Note: the PDK is modified. The flow below ran on IHP SG13G2 with a modified .lib file, in which the cells' delays, pin capacitances and power were randomly rescaled. The results are therefore not those of the original IHP SG13G2. The other PDK files (.lef, .gds, wire RC) are unchanged.

File: config.mk
export PLATFORM = ihp-sg13g2
export DESIGN_NAME = idma_nd_req_arbiter
export DESIGN_NICKNAME = d
export VERILOG_FILES = /design/src/rtl/idma_nd_req_arbiter.sv
export SDC_FILE = /design/constraint.sdc
export NUM_CORES = 1
export LEC_CHECK = 0
export BUFFER_PORTS_ARGS = -buffer_cell sg13g2_buf_2
export CAP_MARGIN = 20
export CELL_PAD_IN_SITES_DETAIL_PLACEMENT = 1
export CELL_PAD_IN_SITES_GLOBAL_PLACEMENT = 2
export CORE_UTILIZATION = 38
export DETAILED_ROUTE_END_ITERATION = 8
export GPL_TIMING_DRIVEN = 0
export LIB_FILES = /design/modified/sg13g2_stdcell_typ_1p20V_25C.lib
export PLACE_DENSITY = 0.95
export REMOVE_ABC_BUFFERS = 1
export SLEW_MARGIN = 15
export SYNTH_ARGS = -nofsm -noshare
export SYNTH_HDL_FRONTEND = slang
export SYNTH_SLANG_ARGS = --single-unit
export TNS_END_PERCENT = 1
File: constraint.sdc
create_clock -name clk_i -period 4.3 [get_ports clk_i]
set_input_delay 0.215 -clock clk_i [delete_from_list [all_inputs] [get_ports clk_i]]
set_output_delay 0.215 -clock clk_i [all_outputs]
set_load 0.05 [all_outputs]
File: src/rtl/idma_nd_req_arbiter.sv
// Round-robin arbiter sharing one ND midend among several ND requesters. A grant is held for the
// whole ND transfer, and last-responses are routed back in acceptance order.
module idma_nd_req_arbiter #(
   parameter int unsigned NumInp        = 2,
   parameter int unsigned TrackDepth    = 4,
   parameter type         idma_nd_req_t = logic,
   parameter type         idma_rsp_t    = logic
) (
   input  logic              clk_i,
   input  logic              rst_ni,
   input  idma_nd_req_t      inp_nd_req_i       [NumInp],
   input  logic [NumInp-1:0] inp_nd_req_valid_i,
   output logic [NumInp-1:0] inp_nd_req_ready_o,
   output idma_rsp_t         inp_nd_rsp_o       [NumInp],
   output logic [NumInp-1:0] inp_nd_rsp_valid_o,
   input  logic [NumInp-1:0] inp_nd_rsp_ready_i,
   output idma_nd_req_t      oup_nd_req_o,
   output logic              oup_nd_req_valid_o,
   input  logic              oup_nd_req_ready_i,
   input  idma_rsp_t         oup_nd_rsp_i,
   input  logic              oup_nd_rsp_valid_i,
   output logic              oup_nd_rsp_ready_o,
   output logic              busy_o
);

   localparam int unsigned IdxWidth = $clog2(NumInp);
   localparam int unsigned SumW     = IdxWidth + 1;
   localparam int unsigned CntWidth = $clog2(TrackDepth + 1);
   localparam int unsigned PtrWidth = (TrackDepth > 1) ? $clog2(TrackDepth) : 1;

   localparam logic [0:0] StIdle   = 1'b0;
   localparam logic [0:0] StLocked = 1'b1;

   if (NumInp < 2) begin : gen_num_inp_check
      $fatal(1, "idma_nd_req_arbiter: NumInp must be at least 2");
   end
   if (TrackDepth < 1) begin : gen_track_depth_check
      $fatal(1, "idma_nd_req_arbiter: TrackDepth must be at least 1");
   end

   function automatic logic [IdxWidth-1:0] idx_inc(logic [IdxWidth-1:0] v);
      return (v == IdxWidth'(NumInp - 1)) ? '0 : v + 1'b1;
   endfunction

   function automatic logic [PtrWidth-1:0] ptr_inc(logic [PtrWidth-1:0] v);
      return (v == PtrWidth'(TrackDepth - 1)) ? '0 : v + 1'b1;
   endfunction

   logic [0:0]          state_q, state_d;
   logic [IdxWidth-1:0] rr_q, rr_d;
   logic [IdxWidth-1:0] grant_q, grant_d;
   logic [IdxWidth-1:0] fifo_q [TrackDepth];
   logic [PtrWidth-1:0] wr_ptr_q, rd_ptr_q;
   logic [CntWidth-1:0] count_q, count_d;

   logic                fifo_full, fifo_empty;
   logic                cand_found;
   logic [IdxWidth-1:0] cand_idx;
   logic [SumW-1:0]     scan_sum;
   logic                push, pop, do_write, do_read;
   logic [IdxWidth-1:0] push_idx;
   logic                head_valid;
   logic [IdxWidth-1:0] head_idx;
   logic [NumInp-1:0]   req_ready;
   logic [NumInp-1:0]   rsp_valid;
   logic                rsp_ready;
   logic                oup_valid;

   assign fifo_full  = (count_q == CntWidth'(TrackDepth));
   assign fifo_empty = (count_q == '0);

   // First valid requester at or after rr_q, wrapping at NumInp.
   always_comb begin
      cand_found = 1'b0;
      cand_idx   = '0;
      scan_sum   = '0;
      for (int unsigned off = 0; off < NumInp; off++) begin
         scan_sum = {1'b0, rr_q} + SumW'(off);
         if (scan_sum >= SumW'(NumInp)) begin
            scan_sum = scan_sum - SumW'(NumInp);
         end
         if (!cand_found && inp_nd_req_valid_i[scan_sum[IdxWidth-1:0]]) begin
            cand_found = 1'b1;
            cand_idx   = scan_sum[IdxWidth-1:0];
         end
      end
   end

   always_comb begin
      state_d      = state_q;
      rr_d         = rr_q;
      grant_d      = grant_q;
      req_ready    = '0;
      push         = 1'b0;
      push_idx     = '0;
      oup_nd_req_o = '0;
      oup_valid    = 1'b0;
      case (state_q)
         StIdle: begin
            if (!fifo_full && cand_found) begin
               oup_nd_req_o = inp_nd_req_i[cand_idx];
               oup_valid    = 1'b1;
               if (oup_nd_req_ready_i) begin
                  req_ready[cand_idx] = 1'b1;
                  push                = 1'b1;
                  push_idx            = cand_idx;
                  rr_d                = idx_inc(cand_idx);
               end else begin
                  grant_d = cand_idx;
                  state_d = StLocked;
               end
            end
         end
         StLocked: begin
            // Midend raises ready only on its last burst; hold the grant until then.
            oup_nd_req_o = inp_nd_req_i[grant_q];
            oup_valid    = inp_nd_req_valid_i[grant_q];
            if (oup_valid && oup_nd_req_ready_i) begin
               req_ready[grant_q] = 1'b1;
               push               = 1'b1;
               push_idx           = grant_q;
               rr_d               = idx_inc(grant_q);
               state_d            = StIdle;
            end
         end
         default: state_d = StIdle;
      endcase
   end

   // Fall-through head lets a zero-repetition transfer be answered in its acceptance cycle.
   always_comb begin
      head_valid = ~fifo_empty | push;
      head_idx   = fifo_empty ? push_idx : fifo_q[rd_ptr_q];
      rsp_valid  = '0;
      if (head_valid) begin
         rsp_valid[head_idx] = oup_nd_rsp_valid_i;
      end
      rsp_ready = head_valid & inp_nd_rsp_ready_i[head_idx];
   end

   assign pop      = oup_nd_rsp_valid_i & rsp_ready;
   assign do_write = push & ~(fifo_empty & pop);
   assign do_read  = pop & ~fifo_empty;
   assign count_d  = count_q + CntWidth'(do_write) - CntWidth'(do_read);

   always_comb begin
      for (int i = 0; i < NumInp; i++) begin
         inp_nd_rsp_o[i] = oup_nd_rsp_i;
      end
   end

   assign oup_nd_req_valid_o = rst_ni & oup_valid;
   assign inp_nd_req_ready_o = rst_ni ? req_ready : '0;
   assign inp_nd_rsp_valid_o = rst_ni ? rsp_valid : '0;
   assign oup_nd_rsp_ready_o = rst_ni & rsp_ready;
   assign busy_o             = rst_ni & ((state_q == StLocked) | ~fifo_empty);

   always_ff @(posedge clk_i or negedge rst_ni) begin
      if (!rst_ni) begin
         state_q  <= StIdle;
         rr_q     <= '0;
         grant_q  <= '0;
         wr_ptr_q <= '0;
         rd_ptr_q <= '0;
         count_q  <= '0;
         for (int i = 0; i < TrackDepth; i++) begin
            fifo_q[i] <= '0;
         end
      end else begin
         state_q <= state_d;
         rr_q    <= rr_d;
         grant_q <= grant_d;
         count_q <= count_d;
         if (do_write) begin
            fifo_q[wr_ptr_q] <= push_idx;
            wr_ptr_q         <= ptr_inc(wr_ptr_q);
         end
         if (do_read) begin
            rd_ptr_q <= ptr_inc(rd_ptr_q);
         end
      end
   end

`ifndef SYNTHESIS
   always_ff @(posedge clk_i) begin
      if (rst_ni && oup_nd_rsp_valid_i) begin
         assert (head_valid)
            else $error("idma_nd_req_arbiter: response with no outstanding transfer");
      end
      if (rst_ni && do_write) begin
         assert (!fifo_full || do_read)
            else $error("idma_nd_req_arbiter: tracking FIFO overflow");
      end
   end
`endif

endmodule

File: ihp-sg13g2_excerpts/config.mk
# Some lines of ihp-sg13g2/config.mk
# A value set with ?= is a default, which the design's own settings replace.
export DONT_USE_CELLS += \
sg13g2_lgcp_1 \
sg13g2_sighold \
sg13g2_slgcp_1 \
sg13g2_dfrbp_2
export IO_PLACER_V ?= Metal2
export IO_PLACER_H ?= Metal3
export CORE_MARGIN ?= 17.5
export PLACE_DENSITY ?= 0.65
export MIN_ROUTING_LAYER    ?= Metal2
export MAX_ROUTING_LAYER    ?= Metal5
File: ihp-sg13g2_excerpts/tech.lef
# Some lines of ihp-sg13g2/lef/sg13g2_tech.lef
LAYER Metal2
  TYPE ROUTING ;
  DIRECTION VERTICAL ;
  PITCH 0.48 ;
  WIDTH 0.20 ;
END Metal2
LAYER Metal3
  TYPE ROUTING ;
  DIRECTION HORIZONTAL ;
  PITCH 0.42 ;
  WIDTH 0.20 ;
END Metal3
LAYER Metal4
  TYPE ROUTING ;
  DIRECTION VERTICAL ;
  PITCH 0.48 ;
  WIDTH 0.20 ;
END Metal4
LAYER Metal5
  TYPE ROUTING ;
  DIRECTION HORIZONTAL ;
  PITCH 0.42 ;
  WIDTH 0.20 ;
END Metal5
# Some lines of ihp-sg13g2/lef/sg13g2_stdcell.lef
SITE CoreSite
  CLASS CORE ;
  SIZE 0.48 BY 3.78 ;
END CoreSite
File: ihp-sg13g2_excerpts/setRC.tcl
# Some lines of ihp-sg13g2/setRC.tcl
# Resistance in kohm and capacitance in pF, per um of wire. Final timing uses extracted values instead.
set_layer_rc -layer Metal2 -resistance 2.53519E-03 -capacitance 1.69121E-04
set_layer_rc -layer Metal3 -resistance 1.54329E-03 -capacitance 1.82832E-04
set_layer_rc -layer Metal4 -resistance 6.31424E-04 -capacitance 1.66454E-04
set_layer_rc -layer Metal5 -resistance 6.84051E-04 -capacitance 8.57431E-05
set_wire_rc -signal -resistance 2.07259E-03 -capacitance 1.73072E-04
set_wire_rc -clock -resistance 2.48603E-03 -capacitance 1.44812E-04
File: ihp-sg13g2_excerpts/modified/cells.lib
/* modified .lib: these are not the original PDK's values */
/* An excerpt, not the whole library; the values are the modified ones that the flow read. It holds,
   for a selection of cell families, the type with the most instances after synthesis of the first
   run. Some cells of the worst setup path after synthesis of the first run are included. Delay
   tables are given for some arcs of that path, cut to the rows and columns near its slews and
   loads. Of an arc's conditions, only those that set its delay on the path are kept. The other
   tables are samples, cut to their first index points. Other cells, attributes and tables are
   omitted. */
/* /design/modified/sg13g2_stdcell_typ_1p20V_25C.lib (modified) */
library (sg13g2_stdcell_typ_1p20V_25C) {
  delay_model : table_lookup;
  capacitive_load_unit (1,pf);
  leakage_power_unit : "1pW";
  time_unit : "1ns";
  voltage_unit : "1V";
  input_threshold_pct_fall : 50;
  input_threshold_pct_rise : 50;
  nom_voltage : 1.2;
  output_threshold_pct_fall : 50;
  output_threshold_pct_rise : 50;
  slew_lower_threshold_pct_fall : 20;
  slew_lower_threshold_pct_rise : 20;
  slew_upper_threshold_pct_fall : 80;
  slew_upper_threshold_pct_rise : 80;
  power_lut_template (POWER_7x7ds1) {
    variable_1 : input_transition_time;
    variable_2 : total_output_net_capacitance;
  }
  lu_table_template (TIMING_DELAY_7x7ds1) {
    variable_1 : input_net_transition;
    variable_2 : total_output_net_capacitance;
  }
  power_lut_template (passive_POWER_7x1ds1) {
    variable_1 : input_transition_time;
  }
  cell (sg13g2_a21o_1) {
    area : 12.7008;
    pin (X) {
      direction : "output";
      function : "((A1*A2)+B1)";
      timing () {
        related_pin : "B1";
        timing_sense : positive_unate;
        timing_type : combinational;
        when : "(A1 * !A2)";
        cell_rise (TIMING_DELAY_7x7ds1) {
          index_1 ("0.0966, 0.174");
          index_2 ("0.001, 0.0234");
          values ( \
            "0.146074, 0.260059", \
            "0.181776, 0.299682" \
          );
        }
      }
    }
    pin (A1) {
      direction : "input";
      capacitance : 0.00252735;
      rise_capacitance : 0.00252028;
      fall_capacitance : 0.00253443;
    }
    pin (A2) {
      direction : "input";
      capacitance : 0.00261083;
      rise_capacitance : 0.00265179;
      fall_capacitance : 0.00256985;
    }
    pin (B1) {
      direction : "input";
      capacitance : 0.00244742;
      rise_capacitance : 0.00250724;
      fall_capacitance : 0.0023876;
    }
  }
  cell (sg13g2_a21oi_1) {
    area : 9.072;
    cell_leakage_power : 88.1473;
    pin (Y) {
      direction : "output";
      function : "!((A1*A2)+B1)";
    }
    pin (A1) {
      direction : "input";
      capacitance : 0.00280295;
      rise_capacitance : 0.00277691;
      fall_capacitance : 0.00282899;
    }
    pin (A2) {
      direction : "input";
      capacitance : 0.00283603;
      rise_capacitance : 0.00287911;
      fall_capacitance : 0.00279294;
    }
    pin (B1) {
      direction : "input";
      capacitance : 0.00267681;
      rise_capacitance : 0.00274238;
      fall_capacitance : 0.00261124;
    }
  }
  cell (sg13g2_and4_1) {
    area : 14.5152;
    cell_leakage_power : 83.5499;
    pin (X) {
      direction : "output";
      function : "(A*B*C*D)";
      timing () {
        related_pin : "A";
        timing_sense : positive_unate;
        timing_type : combinational;
        cell_rise (TIMING_DELAY_7x7ds1) {
          index_1 ("0.0186, 0.0966");
          index_2 ("0.001, 0.0234");
          values ( \
            "0.155883, 0.26941", \
            "0.197088, 0.311556" \
          );
        }
      }
    }
    pin (A) {
      direction : "input";
      capacitance : 0.00270154;
      rise_capacitance : 0.0026863;
      fall_capacitance : 0.00271678;
    }
    pin (B) {
      direction : "input";
      capacitance : 0.0028452;
      rise_capacitance : 0.0028845;
      fall_capacitance : 0.00280589;
    }
    pin (C) {
      direction : "input";
      capacitance : 0.00283996;
      rise_capacitance : 0.00288987;
      fall_capacitance : 0.00279005;
    }
    pin (D) {
      direction : "input";
      capacitance : 0.00284903;
      rise_capacitance : 0.0029097;
      fall_capacitance : 0.00278835;
    }
  }
  cell (sg13g2_buf_8) {
    area : 23.5872;
    cell_leakage_power : 380.98;
    pin (X) {
      direction : "output";
      function : "A";
      timing () {
        related_pin : "A";
        timing_sense : positive_unate;
        timing_type : combinational;
        cell_fall (TIMING_DELAY_7x7ds1) {
          index_1 ("0.0186, 0.0966");
          index_2 ("0.001, 0.1872");
          values ( \
            "0.131125, 0.267455", \
            "0.208412, 0.347258" \
          );
        }
      }
    }
    pin (A) {
      direction : "input";
      capacitance : 0.00848012;
      rise_capacitance : 0.00862176;
      fall_capacitance : 0.00833849;
    }
  }
  cell (sg13g2_dfrbpq_1) {
    area : 48.9888;
    cell_leakage_power : 250.153;
    pin (Q) {
      direction : "output";
      function : "IQ";
      timing () {
        related_pin : "CLK";
        timing_sense : non_unate;
        timing_type : rising_edge;
        cell_fall (TIMING_DELAY_7x7ds1) {
          index_1 ("0.0186, 0.0966");
          index_2 ("0.001, 0.0234");
          values ( \
            "0.212913, 0.288583", \
            "0.264814, 0.340657" \
          );
        }
      }
    }
    pin (CLK) {
      direction : "input";
      capacitance : 0.00293586;
      rise_capacitance : 0.00314751;
      fall_capacitance : 0.00268893;
      internal_power () {
        rise_power (passive_POWER_7x1ds1) {
          index_1 ("0.0186, 0.0966, 0.174");
          values ( \
            "0.0124829, 0.0120464, 0.0120762" \
          );
        }
      }
    }
    pin (D) {
      direction : "input";
      capacitance : 0.0015048;
      rise_capacitance : 0.0014941;
      fall_capacitance : 0.0015155;
    }
    pin (RESET_B) {
      direction : "input";
      capacitance : 0.00539186;
      rise_capacitance : 0.00540239;
      fall_capacitance : 0.00538308;
    }
    ff (IQ,IQN) {
      clear : "RESET_B'";
      clocked_on : "CLK";
      next_state : "D";
    }
  }
  cell (sg13g2_inv_1) {
    area : 5.4432;
    cell_leakage_power : 64.8933;
    pin (Y) {
      direction : "output";
      function : "!(A)";
      timing () {
        related_pin : "A";
        timing_sense : negative_unate;
        timing_type : combinational;
        cell_rise (TIMING_DELAY_7x7ds1) {
          index_1 ("0.0186, 0.0966");
          index_2 ("0.001, 0.0234, 0.039");
          values ( \
            "0.0427746, 0.176586, 0.266525", \
            "0.0828535, 0.264948, 0.358471" \
          );
        }
      }
    }
    pin (A) {
      direction : "input";
      capacitance : 0.0031542;
      rise_capacitance : 0.00321112;
      fall_capacitance : 0.00309728;
    }
  }
  cell (sg13g2_mux2_1) {
    area : 18.144;
    cell_leakage_power : 182.291;
    pin (X) {
      direction : "output";
      function : "(!S*A0)+(S*A1)";
      timing () {
        related_pin : "S";
        timing_sense : negative_unate;
        timing_type : combinational;
        when : "(A0 * !A1)";
        cell_fall (TIMING_DELAY_7x7ds1) {
          index_1 ("0.0186, 0.0966");
          index_2 ("0.001, 0.0234");
          values ( \
            "0.199594, 0.294745", \
            "0.247668, 0.342716" \
          );
        }
      }
      internal_power () {
        related_pin : "S";
        rise_power (POWER_7x7ds1) {
          index_1 ("0.0186, 0.0966");
          index_2 ("0.001, 0.0234, 0.039");
          values ( \
            "0.0124352, 0.0129566, 0.0129943", \
            "0.01231, 0.012805, 0.012885" \
          );
        }
      }
    }
    pin (A0) {
      direction : "input";
      capacitance : 0.00214102;
      rise_capacitance : 0.00217372;
      fall_capacitance : 0.00210832;
    }
    pin (A1) {
      direction : "input";
      capacitance : 0.00222115;
      rise_capacitance : 0.00225371;
      fall_capacitance : 0.00218859;
    }
    pin (S) {
      direction : "input";
      capacitance : 0.00388874;
      rise_capacitance : 0.00392437;
      fall_capacitance : 0.0038531;
    }
  }
  cell (sg13g2_nand2_1) {
    area : 7.2576;
    cell_leakage_power : 48.7474;
    pin (Y) {
      direction : "output";
      function : "!(A*B)";
    }
    pin (A) {
      direction : "input";
      capacitance : 0.00297251;
      rise_capacitance : 0.00301547;
      fall_capacitance : 0.00292955;
    }
    pin (B) {
      direction : "input";
      capacitance : 0.00306746;
      rise_capacitance : 0.00318891;
      fall_capacitance : 0.00294601;
    }
  }
  cell (sg13g2_nand2_2) {
    area : 10.8864;
    pin (Y) {
      direction : "output";
      function : "!(A*B)";
      timing () {
        related_pin : "B";
        timing_sense : negative_unate;
        timing_type : combinational;
        cell_fall (TIMING_DELAY_7x7ds1) {
          index_1 ("0.0186, 0.0966, 0.174");
          index_2 ("0.001, 0.0468");
          values ( \
            "0.060707, 0.241065", \
            "0.103813, 0.307977", \
            "0.128015, 0.365082" \
          );
        }
      }
    }
    pin (A) {
      direction : "input";
      capacitance : 0.00575937;
      rise_capacitance : 0.00585475;
      fall_capacitance : 0.005664;
    }
    pin (B) {
      direction : "input";
      capacitance : 0.00588452;
      rise_capacitance : 0.00613088;
      fall_capacitance : 0.00563817;
    }
  }
  cell (sg13g2_nor2_2) {
    area : 10.8864;
    pin (Y) {
      direction : "output";
      function : "!(A+B)";
      timing () {
        related_pin : "A";
        timing_sense : negative_unate;
        timing_type : combinational;
        cell_rise (TIMING_DELAY_7x7ds1) {
          index_1 ("0.0186, 0.0966");
          index_2 ("0.001, 0.0234");
          values ( \
            "0.0709103, 0.191165", \
            "0.112911, 0.246416" \
          );
        }
      }
    }
    pin (A) {
      direction : "input";
      capacitance : 0.00504889;
      rise_capacitance : 0.00500911;
      fall_capacitance : 0.00508866;
    }
    pin (B) {
      direction : "input";
      capacitance : 0.00487576;
      rise_capacitance : 0.00500347;
      fall_capacitance : 0.00474803;
    }
  }
  cell (sg13g2_nor3_1) {
    area : 9.072;
    cell_leakage_power : 86.5265;
    pin (Y) {
      direction : "output";
      function : "!(A+B+C)";
      internal_power () {
        related_pin : "C";
        rise_power (POWER_7x7ds1) {
          index_1 ("0.0186, 0.0966, 0.174");
          index_2 ("0.001, 0.0234, 0.039");
          values ( \
            "0.00380574, 0.00422437, 0.00421613", \
            "0.00363279, 0.00394952, 0.00396884", \
            "0.00378367, 0.00387807, 0.00389814" \
          );
        }
      }
    }
    pin (A) {
      direction : "input";
      capacitance : 0.00261955;
      rise_capacitance : 0.00258401;
      fall_capacitance : 0.00265508;
    }
    pin (B) {
      direction : "input";
      capacitance : 0.00262937;
      rise_capacitance : 0.00262101;
      fall_capacitance : 0.00263774;
    }
    pin (C) {
      direction : "input";
      capacitance : 0.00252192;
      rise_capacitance : 0.00258928;
      fall_capacitance : 0.00245457;
    }
  }
  cell (sg13g2_o21ai_1) {
    area : 9.072;
    cell_leakage_power : 92.4472;
    pin (Y) {
      direction : "output";
      function : "!((A1+A2)*B1)";
      timing () {
        related_pin : "A1";
        timing_sense : negative_unate;
        timing_type : combinational;
        cell_rise (TIMING_DELAY_7x7ds1) {
          index_1 ("0.0186, 0.0966, 0.174");
          index_2 ("0.001, 0.0234");
          values ( \
            "0.090236, 0.301896", \
            "0.12872, 0.345643", \
            "0.153743, 0.383083" \
          );
        }
      }
    }
    pin (A1) {
      direction : "input";
      capacitance : 0.0032704;
      rise_capacitance : 0.00336025;
      fall_capacitance : 0.00318055;
    }
    pin (A2) {
      direction : "input";
      capacitance : 0.00324038;
      rise_capacitance : 0.00342171;
      fall_capacitance : 0.00305905;
    }
    pin (B1) {
      direction : "input";
      capacitance : 0.00311334;
      rise_capacitance : 0.00320063;
      fall_capacitance : 0.00302605;
    }
  }
  cell (sg13g2_or4_1) {
    area : 14.5152;
    cell_leakage_power : 124.109;
    pin (X) {
      direction : "output";
      function : "(A+B+C+D)";
      timing () {
        related_pin : "A";
        timing_sense : positive_unate;
        timing_type : combinational;
        cell_rise (TIMING_DELAY_7x7ds1) {
          index_1 ("0.0186, 0.0966");
          index_2 ("0.001, 0.0234");
          values ( \
            "0.072954, 0.148166", \
            "0.11948, 0.194527" \
          );
        }
      }
    }
    pin (A) {
      direction : "input";
      capacitance : 0.00191501;
      rise_capacitance : 0.00192475;
      fall_capacitance : 0.00190526;
    }
    pin (B) {
      direction : "input";
      capacitance : 0.00184789;
      rise_capacitance : 0.00187387;
      fall_capacitance : 0.00182192;
    }
    pin (C) {
      direction : "input";
      capacitance : 0.00182365;
      rise_capacitance : 0.00186137;
      fall_capacitance : 0.00178593;
    }
    pin (D) {
      direction : "input";
      capacitance : 0.00176289;
      rise_capacitance : 0.00184006;
      fall_capacitance : 0.00168573;
    }
  }
  cell (sg13g2_xnor2_1) {
    area : 14.5152;
    cell_leakage_power : 91.5405;
    pin (Y) {
      direction : "output";
      function : "!(A^B)";
      timing () {
        related_pin : "A";
        timing_sense : non_unate;
        timing_type : combinational;
        cell_rise (TIMING_DELAY_7x7ds1) {
          index_1 ("0.0186, 0.0966");
          index_2 ("0.001, 0.0234");
          values ( \
            "0.0788743, 0.270302", \
            "0.11881, 0.316945" \
          );
        }
      }
    }
    pin (A) {
      direction : "input";
      capacitance : 0.00466609;
      rise_capacitance : 0.00469363;
      fall_capacitance : 0.00463854;
    }
    pin (B) {
      direction : "input";
      capacitance : 0.0042233;
      rise_capacitance : 0.00424098;
      fall_capacitance : 0.00420562;
    }
  }
}
(results with the modified .lib)
## The excerpt's cells in the synthesized netlist of the first run

Instances and area:

| cell | count | total area (µm²) |
|---|---|---|
| dfrbpq_1 | 14 | 685.8 |
| inv_1 | 13 | 70.8 |
| nand2_1 | 11 | 79.8 |
| nor3_1 | 9 | 81.6 |
| a21oi_1 | 8 | 72.6 |
| mux2_1 | 6 | 108.9 |
| o21ai_1 | 5 | 45.4 |
| xnor2_1 | 4 | 58.1 |
| buf_8 | 2 | 47.2 |
| or4_1 | 2 | 29.0 |
| nand2_2 | 2 | 21.8 |
| and4_1 | 1 | 14.5 |
| a21o_1 | 1 | 12.7 |
| nor2_2 | 1 | 10.9 |
| types not in the excerpt (17) | 40 | 466.2 |
| all cells | 119 | 1805.3 |

## Worst setup path after synthesis of the first run, arc by arc

OpenSTA, ideal clock, no wires.

| launch | value |
|---|---|
| path type | register -> output |
| launch clock arrival | 0.0000 ns |

Arc by arc:

| cell | pins | transitions | slew at the input (ns) | fanout | load (pF) | arc delay (ns) |
|---|---|---|---|---|---|---|
| dfrbpq_1 | CLK->Q | rise->fall | 0.0000 | 1 | 0.0083 | 0.2253 |
| buf_8 | A->X | fall->fall | 0.0490 | 9 | 0.0280 | 0.1812 |
| nor2_2 | A->Y | fall->rise | 0.0562 | 3 | 0.0122 | 0.1545 |
| nand2_2 | B->Y | rise->fall | 0.1480 | 5 | 0.0137 | 0.1828 |
| nor3_1 | A->Y | fall->rise | 0.1239 | 1 | 0.0025 | 0.2186 |
| a21o_1 | B1->X | rise->rise | 0.1478 | 3 | 0.0085 | 0.2088 |
| mux2_1 | S->X | rise->fall | 0.0853 | 1 | 0.0026 | 0.2476 |
| nor3_1 | B->Y | fall->rise | 0.0503 | 1 | 0.0500 | 0.9268 |

| at the end point | value |
|---|---|
| arrival | 2.3456 ns |
| required time | 4.0850 ns |
| slack | 1.7394 ns |

(results with the modified .lib)
==> results.md, run 1 <==
- Cts repair resizes: 0
- WL/cell: 26.5 um
- Worst Skew: 0.00152 ns
- Setup TNS: 0 ns
- Drt pass-1 iters: 4
- Die ar.: 10,800 um2
- Final setup fails: 0
- Crit start category: register
- Final Hold Violating Endpoints: 0
- Min-delay src: oup_nd_req_ready_i
- Most frequent cells in the layout: buf_2, dfrbpq_1, inv_1, nand2_1, nor3_1
- PwrDens: 316 nW/um2
- Io pins: 21
- Sink Count: 14
- P&R area growth vs syn: 7.44%
- Total power: 614 uW
- Tapcell count: 0
- CP endpoint kind: output pin
- Vias in the first global route: 899
- Total gr overflow: 0
- DP Area: 1910 um2
- CP arrival: 2.97 ns
- Syn Area/Cell: 15.2 um2
- WP data required: 4.09 ns
- CTS root buffer: buf_2
- Synthesized flop and latch total: 14
- Unrepaired setup endpoints after global routing: no
- Final slew viol count: 0
- Critical path peak fanout: 8
- Detailed placement HPWL: 2960 um
- Worst IR Drop VDD: 1.97 mV
- First-pass GRT wire length: 5870 um
- Pin slew with the least headroom to its limit: 0.653 ns
- ANT nets after route: 0
- Post-DR vias/cell: 6.43
- Ratio of cells with drive above 1 in the final layout: 21.0%
- Worst Hold Class: input port to register
- Sequential-to-total area share from yosys stat: 38.0%
- RR Endpoint: count_q[2]
- Max Clk Rate: 314 MHz
- Critical Path End: inp_nd_rsp_valid_o[0]
- Initial core utilization: 40.9%
- Mapped Area: 1810 um2
- Die Width: 104 um
- Antenna cell count: 0
- Worst Reg2Reg Path Length in Cells: 7
- Post-route minimum period: 3.18 ns
- GP Congestion: 0.436
- Final critical-path share of the clock period: 74.0%
- DRT iter0 DRCs: 56
- CP Class: register to output pin
- Flop2flop setup slack: 1.68 ns
- Ys Warns: 1
- RR Startpoint: count_q[0]
- Clock Latency Late Sink: 0.42 ns
- Critical Path Source: state_q
- Commonest non-fill, non-tap cell in the layout: buf_2
- Clock Pin Slew Worst Setup and Hold Paths: 0.18 ns
- Leak pwr: 133 nW
- Die Ht: 104 um
- Max-fanout violation count: 0
- Initial antenna violation count: 0
- Relative slew slack: 74.0%
- GRT Util Overall: 4.83%
- DR WL Metal4: 74 um
- Num CTS Buffers: 3
- Synth cell types: 31
- Core footprint: 4410 um2
- Final nets: 151
- DRC: 0
- Status: complete, no violations
- # Max-Cap Violations: 0
- CTS tree: done
- Synthesized instance count: 119
- Largest net degree at the start of global routing: 9
- Final Instance Area: 1940 um2
- CTS Buffer Depth: 2
- CTS HTree Levels: 1
- Metal3 Wirelength: 1350 um
- Count of input and output buffers: 17
- Site Rows: 17
- # hold bufs at CTS: 0
- Metal2 WL: 2230 um
- Postcts setup bufs: 0
- Vias: 887
- Overall routed net length: 3650 um
## flip-flops by register name (all words and copies together) (netlist names)
register and cells:
count_q 3, fifo_q 4, grant_q 1, rd_ptr_q 2, rr_q 1, state_q 1, wr_ptr_q 2
## kinds of logic after synthesis
family / Yosys count / synth area share, %
xor gates and xnor gates: 5 / 4.02
AOI/OAI and AO/OA: 19 / 10.9
muxes: 7 / 8.14
buffers and inverters: 18 / 8.14
and+or+nand+nor: 56 / 30.9
DFF: 14 / 38.0
## worst min-delay path by stage
stage                        to  slack [ns]  depth (start not counted)
global route            state_q        0.06                          2
floorplan               state_q        0.34                          1
finish                  state_q         0.1                          2
detailed placement  rd_ptr_q[1]        0.41                          1
global placement    rd_ptr_q[1]        0.40                          1
CTS                     state_q        0.08                          2
## per-stage QoR
stage               worst slack (ns)  utilization [%]  instances  hold slack (ns)
floorplan                       1.81                -        114            0.336
global placement                1.78             42.7        131            0.399
detailed placement              1.49             43.4        135            0.413
CTS                             1.09             44.0        138           0.0834
global route                   0.795             44.0        138           0.0622
finish                          1.12             44.0        138           0.0992
## critical path: stages (launching register included)
cell and delay, ns:
dfrbpq_1 0.35, buf_1 0.33, nand2_2 0.14, a21oi_2 0.16, nor4_1 0.63, nor2_1 0.24, nor3_1 0.28, buf_2 0.44
## report_power, final
group | internal, mW | switching (mW)
clock network | 0.0167 | 0.0290
registers | 0.286 | 0.0339
logic | 0.119 | 0.129
## layer usage
metal | up-vias | part of all wire [%] | GRT usage, %
Metal1 | 460 | - | -
Metal2 | 409 | 61 | 14.2
Metal3 | 18 | 37 | 6.19
Metal4 | 0 | 2.0 | 0
Metal5 | - | 0 | 0
## synthesized netlist by cell type
| library cell | number | area (um2) |
|---|---|---|
| nand2_1 | 11 | 79.8 |
| inv_1 | 13 | 70.8 |
| a21oi_1 | 8 | 72.6 |
| xor2_1 | 1 | 14.5 |
| nand3b_1 | 2 | 25.4 |
| nor2_1 | 8 | 58.1 |
| nor4_1 | 4 | 43.5 |
| nor4_2 | 3 | 65.3 |
| buf_1 | 2 | 14.5 |
| mux4_1 | 1 | 38.1 |
| nand2b_1 | 3 | 27.2 |
| or3_1 | 1 | 12.7 |
| nor2b_1 | 3 | 27.2 |
| nor2_2 | 1 | 10.9 |
| a21oi_2 | 3 | 43.5 |
| a22oi_1 | 2 | 21.7 |
| o21ai_1 | 5 | 45.4 |
| and4_1 | 1 | 14.5 |
| nor3_1 | 9 | 81.6 |
| buf_8 | 2 | 47.2 |
| nand3_1 | 2 | 18.1 |
| or2_1 | 2 | 18.1 |
| nand4_1 | 1 | 10.9 |
| mux2_1 | 6 | 109 |
| xnor2_1 | 4 | 58.1 |
| a21o_1 | 1 | 12.7 |
| nand2_2 | 2 | 21.8 |
| buf_4 | 1 | 14.5 |
| dfrbpq_1 | 14 | 686 |
| and3_1 | 1 | 12.7 |
| or4_1 | 2 | 29.0 |
## layout make-up
type	count	area (um2)
flip-flops and latches	14	686
inverters	13	70.8
multi-input cells	87	973
clock buffers	3	27.2
repair buffers	21	183
fillers	322	2470
Power figures use the tool's default switching activity.
==> run 2: changes to the inputs <==
CORE_UTILIZATION = 35   (was 38)
PLACE_DENSITY = 0.9   (was 0.95)
clock period = 2.95 ns   (was 4.3 ns; I/O delays follow)
(results with the modified .lib)
==> results.md, run 2 (synthesis gave the netlist of run 1 again) <==
- Post-DR vias/cell: 6.23 (was 6.43)
- Unrepaired setup endpoints after global routing: yes (was no)
- WP data required: 2.80 ns (was 4.09 ns)
- Ratio of cells with drive above 1 in the final layout: 24.6% (was 21.0%)
- Clock Latency Late Sink: 0.42 ns (about the same)
- Io pins: 21 (unchanged)
- Die Ht: 107 um (was 104 um)
- P&R area growth vs syn: 13.6% (was 7.44%)
- Slowest stage delay, CP: 0.43 ns (was 0.63 ns)
- Setup TNS: 0 ns (unchanged)
- Crit-path cells: buf_4 -> nor2_2 -> nand2_2 -> buf_2 -> a21o_1 -> buf_1 -> nor3_1 -> buf_2 (was buf_1 -> nand2_2 -> a21oi_2 -> nor4_1 -> nor2_1 -> nor3_1 -> buf_2)
- Total power: 958 uW (was 614 uW)
- Final Hold Violating Endpoints: 0 (unchanged)
- CP Class: register to output pin (unchanged)
- Largest register FFs: 4 (unchanged)
- Sink Count: 14 (unchanged)
- Detailed placement HPWL: 2990 um (was 2960 um)
- Antenna cell count: 0 (unchanged)
- Total gr overflow: 0 (unchanged)
- Critical Path End: inp_nd_rsp_valid_o[0] (unchanged)
- Max-fanout violation count: 0 (unchanged)
- Core footprint: 4870 um2 (was 4410 um2)
- Worst Path Buf+Inv: 4 (was 2)
- Final worst slack: 0.140 ns (was 1.12 ns)
- Pin slew with the least headroom to its limit: 0.494 ns (was 0.653 ns)
- Drt pass-1 iters: 4 (unchanged)
- Top cell by count, worst path: buf_2
- DP Area: 1910 um2 (unchanged)
- CTS HTree Levels: 1 (unchanged)
- Die ar.: 11,400 um2 (was 10,800 um2)
- Commonest non-fill, non-tap cell in the layout: buf_2 (unchanged)
- Slowest-stage cell, CP: buf_2 (was nor4_1)
- RR Endpoint: count_q[2] (unchanged)
- Site Rows: 18 (was 17)
- Regs by FF count: fifo_q x4, count_q x3 (unchanged)
- DRT iter0 DRCs: 76 (was 56)
- CTS tree: done (unchanged)
- Final Util: 42.1% (was 44.0%)
- Max Clk Rate: 356 MHz
- Worst Skew: 0.0172 ns (was 0.00152 ns)
- Largest net degree at the start of global routing: 9 (unchanged)
- Initial antenna violation count: 0 (unchanged)
- CTS Buffer Depth: 2 (unchanged)
- Status: complete, no violations (unchanged)
- Crit start category: register (unchanged)
- Final slew viol count: 0 (unchanged)
- Post-route insts no fill: 142 (was 138)
- Final nets: 155 (was 151)
- Most frequent cells in the layout: buf_2, dfrbpq_1, inv_1, nand2_1 (was buf_2, dfrbpq_1, inv_1, nand2_1, nor3_1)
- Critical path peak fanout: 8 (unchanged)
- CP endpoint kind: output pin (unchanged)
- First-pass GRT wire length: 6360 um (was 5870 um)
- Num CTS Buffers: 3 (unchanged)
- # Max-Cap Violations: 0 (unchanged)
- Placement Setup Slack: 0.332 ns (was 1.49 ns)
- CP Depth: 8 (was 7)
- CTS root buffer: buf_4 (was buf_2)
- Die Width: 107 um (was 104 um)
- Post-route minimum period: 2.81 ns
- Clock Pin Slew Worst Setup and Hold Paths: 0.12 ns (was 0.18 ns)
- Initial core utilization: 37.1% (was 40.9%)
- Worst Reg2Reg Path Length in Cells: 8 (was 7)
- Worst IR Drop VDD: 2.37 mV (was 1.97 mV)
- Leak pwr: 154 nW (was 133 nW)
- GP Congestion: 0.458 (was 0.436)
- WHS: 0.0397 ns (was 0.0992 ns)
- Flop2flop setup slack: 0.32 ns (was 1.68 ns)
- Final Instance Area: 2050 um2 (was 1940 um2)
- PwrDens: 467 nW/um2 (was 316 nW/um2)
- RR Startpoint: count_q[0] (unchanged)
- Cell total after placement: 135 (unchanged)
- Delay-heaviest family, CP: buffers and inverters (was simple AND/OR/NAND/NOR gates)
- WL/cell: 27.1 um (was 26.5 um)
- Critical Path Source: count_q[0] (was state_q)
- Final critical-path share of the clock period: 95.3%
- Overall routed net length: 3850 um (was 3650 um)
- Final setup fails: 0 (unchanged)
- Top reg by flops: fifo_q (unchanged)
- Vias: 885 (was 887)
- Count of input and output buffers: 17 (unchanged)
- GRT Util Overall: 5.10% (was 4.83%)
- DRC: 0 (unchanged)
- Vias in the first global route: 974 (was 899)
- CP arrival: 2.66 ns (was 2.97 ns)
- Worst Hold Class: input port to register (unchanged)
- Relative slew slack: 80.3% (was 74.0%)
- # hold bufs at CTS: 0 (unchanged)
- ANT nets after route: 0 (unchanged)
- Tapcell count: 0 (unchanged)
## run 2: cell count changes in the layout (fill, tap and decap cells not counted), sizes merged
cell,previous run,this run
buf,24,28
## run 2: final cells by class
type | instances | area (um2)
multi-input combinational | 87 | 996
inverter | 13 | 70.8
timing repair buffer | 25 | 254
sequential | 14 | 686
clock buffer | 3 | 43.5
fill | 361 | 2820
## run 2: how the worst min path moves through the flow
stage / from / end / cells past startpoint
after floorplan: oup_nd_req_ready_i / state_q / 1
after global placement: oup_nd_rsp_i / inp_nd_rsp_o[1] / 0
after detailed placement: oup_nd_rsp_i / inp_nd_rsp_o[1] / 0
after CTS: oup_nd_req_ready_i / state_q / 2
after global routing: oup_nd_req_ready_i / state_q / 2
final: oup_nd_req_ready_i / state_q / 2
## run 2: layer usage
layer	share of wire [%]	GRT usage (%)	up-vias	wire length (um)
Metal5	0	0	-	0
Metal4	0.13	0	0	5
Metal3	40	7.36	2	1520
Metal2	60	13.8	415	2320
Metal1	-	-	468	-
## run 2: report_power, final
group	switching (mW)	internal, mW
clock	0.0443	0.0446
combinational	0.201	0.203
sequential	0.0485	0.417
## run 2: repair_timing
action                                  in CTS  in global routing
resized for setup                            4                  7
setup buffers                                3                  1
pin swaps                                    1                  2
endpoints found under the setup margin       2                  7
==> run 3: changes to the inputs <==
ABC_AREA = 1   (was unset)
CORE_MARGIN = 22   (was unset)
CORE_UTILIZATION = 34   (was 35)
PLACE_DENSITY = 0.91   (was 0.9)
(results with the modified .lib)
==> results.md, run 3 <==
- Status: complete, no violations (unchanged)
- Largest register FFs: 4 (unchanged)
- Main combinational cell family by area after synthesis: simple AND/OR/NAND/NOR gates (unchanged)
- Xor and xnor area share after synthesis: 6.90% (was 4.02%)
- Sink Count: 14 (unchanged)
- Synth cell types: 25 (was 31)
- Final Hold Violating Endpoints: 0 (unchanged)
- Slowest stage delay, CP: 0.32 ns (was 0.43 ns)
- Worst Reg2Reg Path Length in Cells: 11 (was 8)
- Synth area leader: dfrbpq_1 (unchanged)
- ANT nets after route: 0 (unchanged)
- Die Width: 114 um (was 107 um)
- Vias: 835 (was 885)
- Sequential-to-total area share from yosys stat: 40.8% (was 38.0%)
- Crit start category: register (unchanged)
- Detailed placement HPWL: 2780 um (was 2990 um)
- Clock Pin Slew Worst Setup and Hold Paths: 0.11 ns (was 0.12 ns)
- CP arrival: 2.65 ns (was 2.66 ns)
- Final Util: 40.8% (was 42.1%)
- Final nets: 157 (was 155)
- Die Ht: 114 um (was 107 um)
- P&R area growth vs syn: 15.5% (was 13.6%)
- Num CTS Buffers: 3 (unchanged)
- Post-route minimum period: 2.80 ns (was 2.81 ns)
- Final Instance Area: 1940 um2 (was 2050 um2)
- CTS root buffer: buf_4 (unchanged)
- Synthesized instance count: 122 (was 119)
- CTS Buffer Depth: 2 (unchanged)
- Pin slew with the least headroom to its limit: 0.486 ns (was 0.494 ns)
- CP endpoint kind: output pin (unchanged)
- Io pins: 21 (unchanged)
- DRC: 0 (unchanged)
- Final slew viol count: 0 (unchanged)
- Mapped Area: 1680 um2 (was 1810 um2)
- Top reg by flops: fifo_q (unchanged)
- Top-count cell post-synth: o21ai_1 (was dfrbpq_1)
- Primary FF master, synth: dfrbpq_1 (unchanged)
- Setup TNS: 0 ns (unchanged)
- Site Rows: 18 (unchanged)
- Flip-flop and latch area: 689 um2 (was 686 um2)
- Vias in the first global route: 862 (was 974)
- Most frequent cells in the layout: o21ai_1, buf_2 (was buf_2, dfrbpq_1, inv_1, nand2_1)
- WP data required: 2.80 ns (about the same)
- Internal power: 661 uW (was 664 uW)
- Mux contribution to synthesized area: 0% (was 8.14%)
- Total gr overflow: 0 (unchanged)
- Multi-input logic area: 878 um2 (was 996 um2)
- Unrepaired setup endpoints after global routing: yes (unchanged)
- Post-DR vias/cell: 5.80 (was 6.23)
- Max-fanout violation count: 0 (unchanged)
- DP Area: 1840 um2 (was 1910 um2)
- PwrDens: 511 nW/um2 (was 467 nW/um2)
- WHS: 0.0685 ns (was 0.0397 ns)
- Flop2flop setup slack: 0.35 ns (was 0.32 ns)
- Switching share of total power: 33.4% (was 30.6%)
- Final critical-path share of the clock period: 94.8% (was 95.3%)
- Placement Setup Slack: 0.395 ns (was 0.332 ns)
- CTS tree: done (unchanged)
- Core footprint: 4770 um2 (was 4870 um2)
- Share of power burned in registers: 50.0% (was 48.6%)
- Regs by FF count: fifo_q x4, count_q x3 (unchanged)
- GP Congestion: 0.492 (was 0.458)
- Tapcell count: 0 (unchanged)
- P_sw: 331 uW (was 294 uW)
- Area contributors post-synth: dfrbpq_1, o21ai_1, nor2_1 (was dfrbpq_1, mux2_1, nor3_1)
- Ys Warns: 1 (unchanged)
- Slowest-stage cell, CP: dfrbpq_1 (was buf_2)
- Cell total after placement: 139 (was 135)
- Ratio of cells with drive above 1 in the final layout: 28.5% (was 24.6%)
- Post-route insts no fill: 144 (was 142)
- WL/cell: 23.4 um (was 27.1 um)
- Commonest non-fill, non-tap cell in the layout: o21ai_1 (was buf_2)
- Worst Hold Class: input port to asynchronous set/reset pin (was input port to register)
- First-pass GRT wire length: 5280 um (was 6360 um)
- Simple-gate share of the synthesized area: 31.2% (was 30.9%)
- Combinational fraction of design power: 41.4% (was 42.1%)
- Worst Skew: 0.00268 ns (was 0.0172 ns)
- Count of input and output buffers: 17 (unchanged)
- Worst IR Drop VDD: 2.37 mV (about the same)
- RR Startpoint: count_q[0] (unchanged)
- Synthesized flop and latch total: 14 (unchanged)
- Clock Latency Late Sink: 0.41 ns (was 0.42 ns)
- RR Endpoint: fifo_q[2] (was count_q[2])
- Compound-Gate Fraction of Synth Area: 13.2% (was 10.9%)
- Overall routed net length: 3370 um (was 3850 um)
- Relative slew slack: 80.6% (was 80.3%)
- Total power: 992 uW (was 958 uW)
- Number of filler cells placed in the layout: 359 (was 361)
- Die ar.: 13,100 um2 (was 11,400 um2)
- Top cells by count, synth: o21ai_1, dfrbpq_1, nor2_1, nand2_1, inv_1 (was dfrbpq_1, inv_1, nand2_1, nor3_1)
- Critical path peak fanout: 7 (was 8)
- Drt pass-1 iters: 3 (was 4)
- Max Clk Rate: 358 MHz (was 356 MHz)
- # Max-Cap Violations: 0 (unchanged)
- Post-synth top area share: 40.8% (was 38.0%)
- Final setup fails: 0 (unchanged)
- Delay-heaviest family, CP: simple AND/OR/NAND/NOR gates (was buffers and inverters)
- GRT Util Overall: 3.79% (was 5.10%)
- CP Class: register to output pin (unchanged)
- Largest net degree at the start of global routing: 9 (unchanged)
- Worst Path Buf+Inv: 2 (was 4)
- CTS HTree Levels: 1 (unchanged)
- Initial antenna violation count: 0 (unchanged)
- Clk network pwr share: 8.6% (was 9.3%)
- Syn Area/Cell: 13.8 um2 (was 15.2 um2)
- Antenna cell count: 0 (unchanged)
- Initial core utilization: 35.3% (was 37.1%)
- Final worst slack: 0.154 ns (was 0.140 ns)
- Crit-path cells: or2_1 -> nor2_2 -> inv_2 -> nand2_1 -> nand2_2 -> nor2b_1 -> o21ai_1 -> nor2_1 -> buf_8 (was buf_4 -> nor2_2 -> nand2_2 -> buf_2 -> a21o_1 -> buf_1 -> nor3_1 -> buf_2)
- DRT iter0 DRCs: 30 (was 76)
- Leak pwr: 154 nW (about the same)
[run 3: cell count changes after synthesis, moves of 3 or more]
cell	delta
o21ai_1	+11
nor3_1	-7
mux2_1	-6
nor2_1	+6
a21oi_2	-3
inv_2	+3
inv_4	+3
nor4_2	-3
or3_1	+3
xnor2_1	+3
[run 3: cell families (layout without fill, tap and decap cells)]
family | after synthesis | in the layout
simple gates | 56 | 56
compound gates | 24 | 24
buf+inv | 20 | 42
flops | 14 | 14
xor+xnor | 8 | 8
[run 3: timing repair]
action	4_1_cts	5_1_grt
endpoints found under the setup margin	0	2
hold buffers	0	0
setup buffers	0	2
resized for setup	0	10
[run 3: power groups by stage]
stage / Combinational [mW] / Clock [mW] / Sequential (mW)
5_1_grt: 0.451 / 0.0951 / 0.505
3_3_place_gp: 0.364 / 0 / 0.498
4_1_cts: 0.381 / 0.0882 / 0.493
3_5_place_dp: 0.377 / 0 / 0.502
6_report: 0.411 / 0.0855 / 0.496
2_1_floorplan: 0.290 / 0 / 0.487
[run 3: layer usage]
| layer | track usage (%) | vias up | wire length [um] |
|---|---|---|---|
| Metal3 | 5.08 | 8 | 1240 |
| Metal2 | 10.9 | 374 | 2080 |
| Metal4 | 0 | 0 | 50 |
| Metal1 | - | 453 | - |
| Metal5 | 0 | - | 0 |
[run 3: worst max path at each step]
stage | startpoint | end | depth (start not counted)
finish | count_q[0] | oup_nd_rsp_ready_o | 9
global route | count_q[1] | oup_nd_rsp_ready_o | 9
CTS | state_q | oup_nd_rsp_ready_o | 10
detailed placement | inp_nd_req_valid_i[1] | fifo_q[0] | 14
global placement | inp_nd_req_valid_i[1] | fifo_q[1] | 14
floorplan | count_q[2] | inp_nd_req_ready_o[0] | 6
[run 3: layout make-up]
cell class	instances	area share, %
repair buffers	21	10.9
clock buffers	3	2.24
flip-flops and latches	14	35.5
inverters	18	6.16
multi-input cells	88	45.2
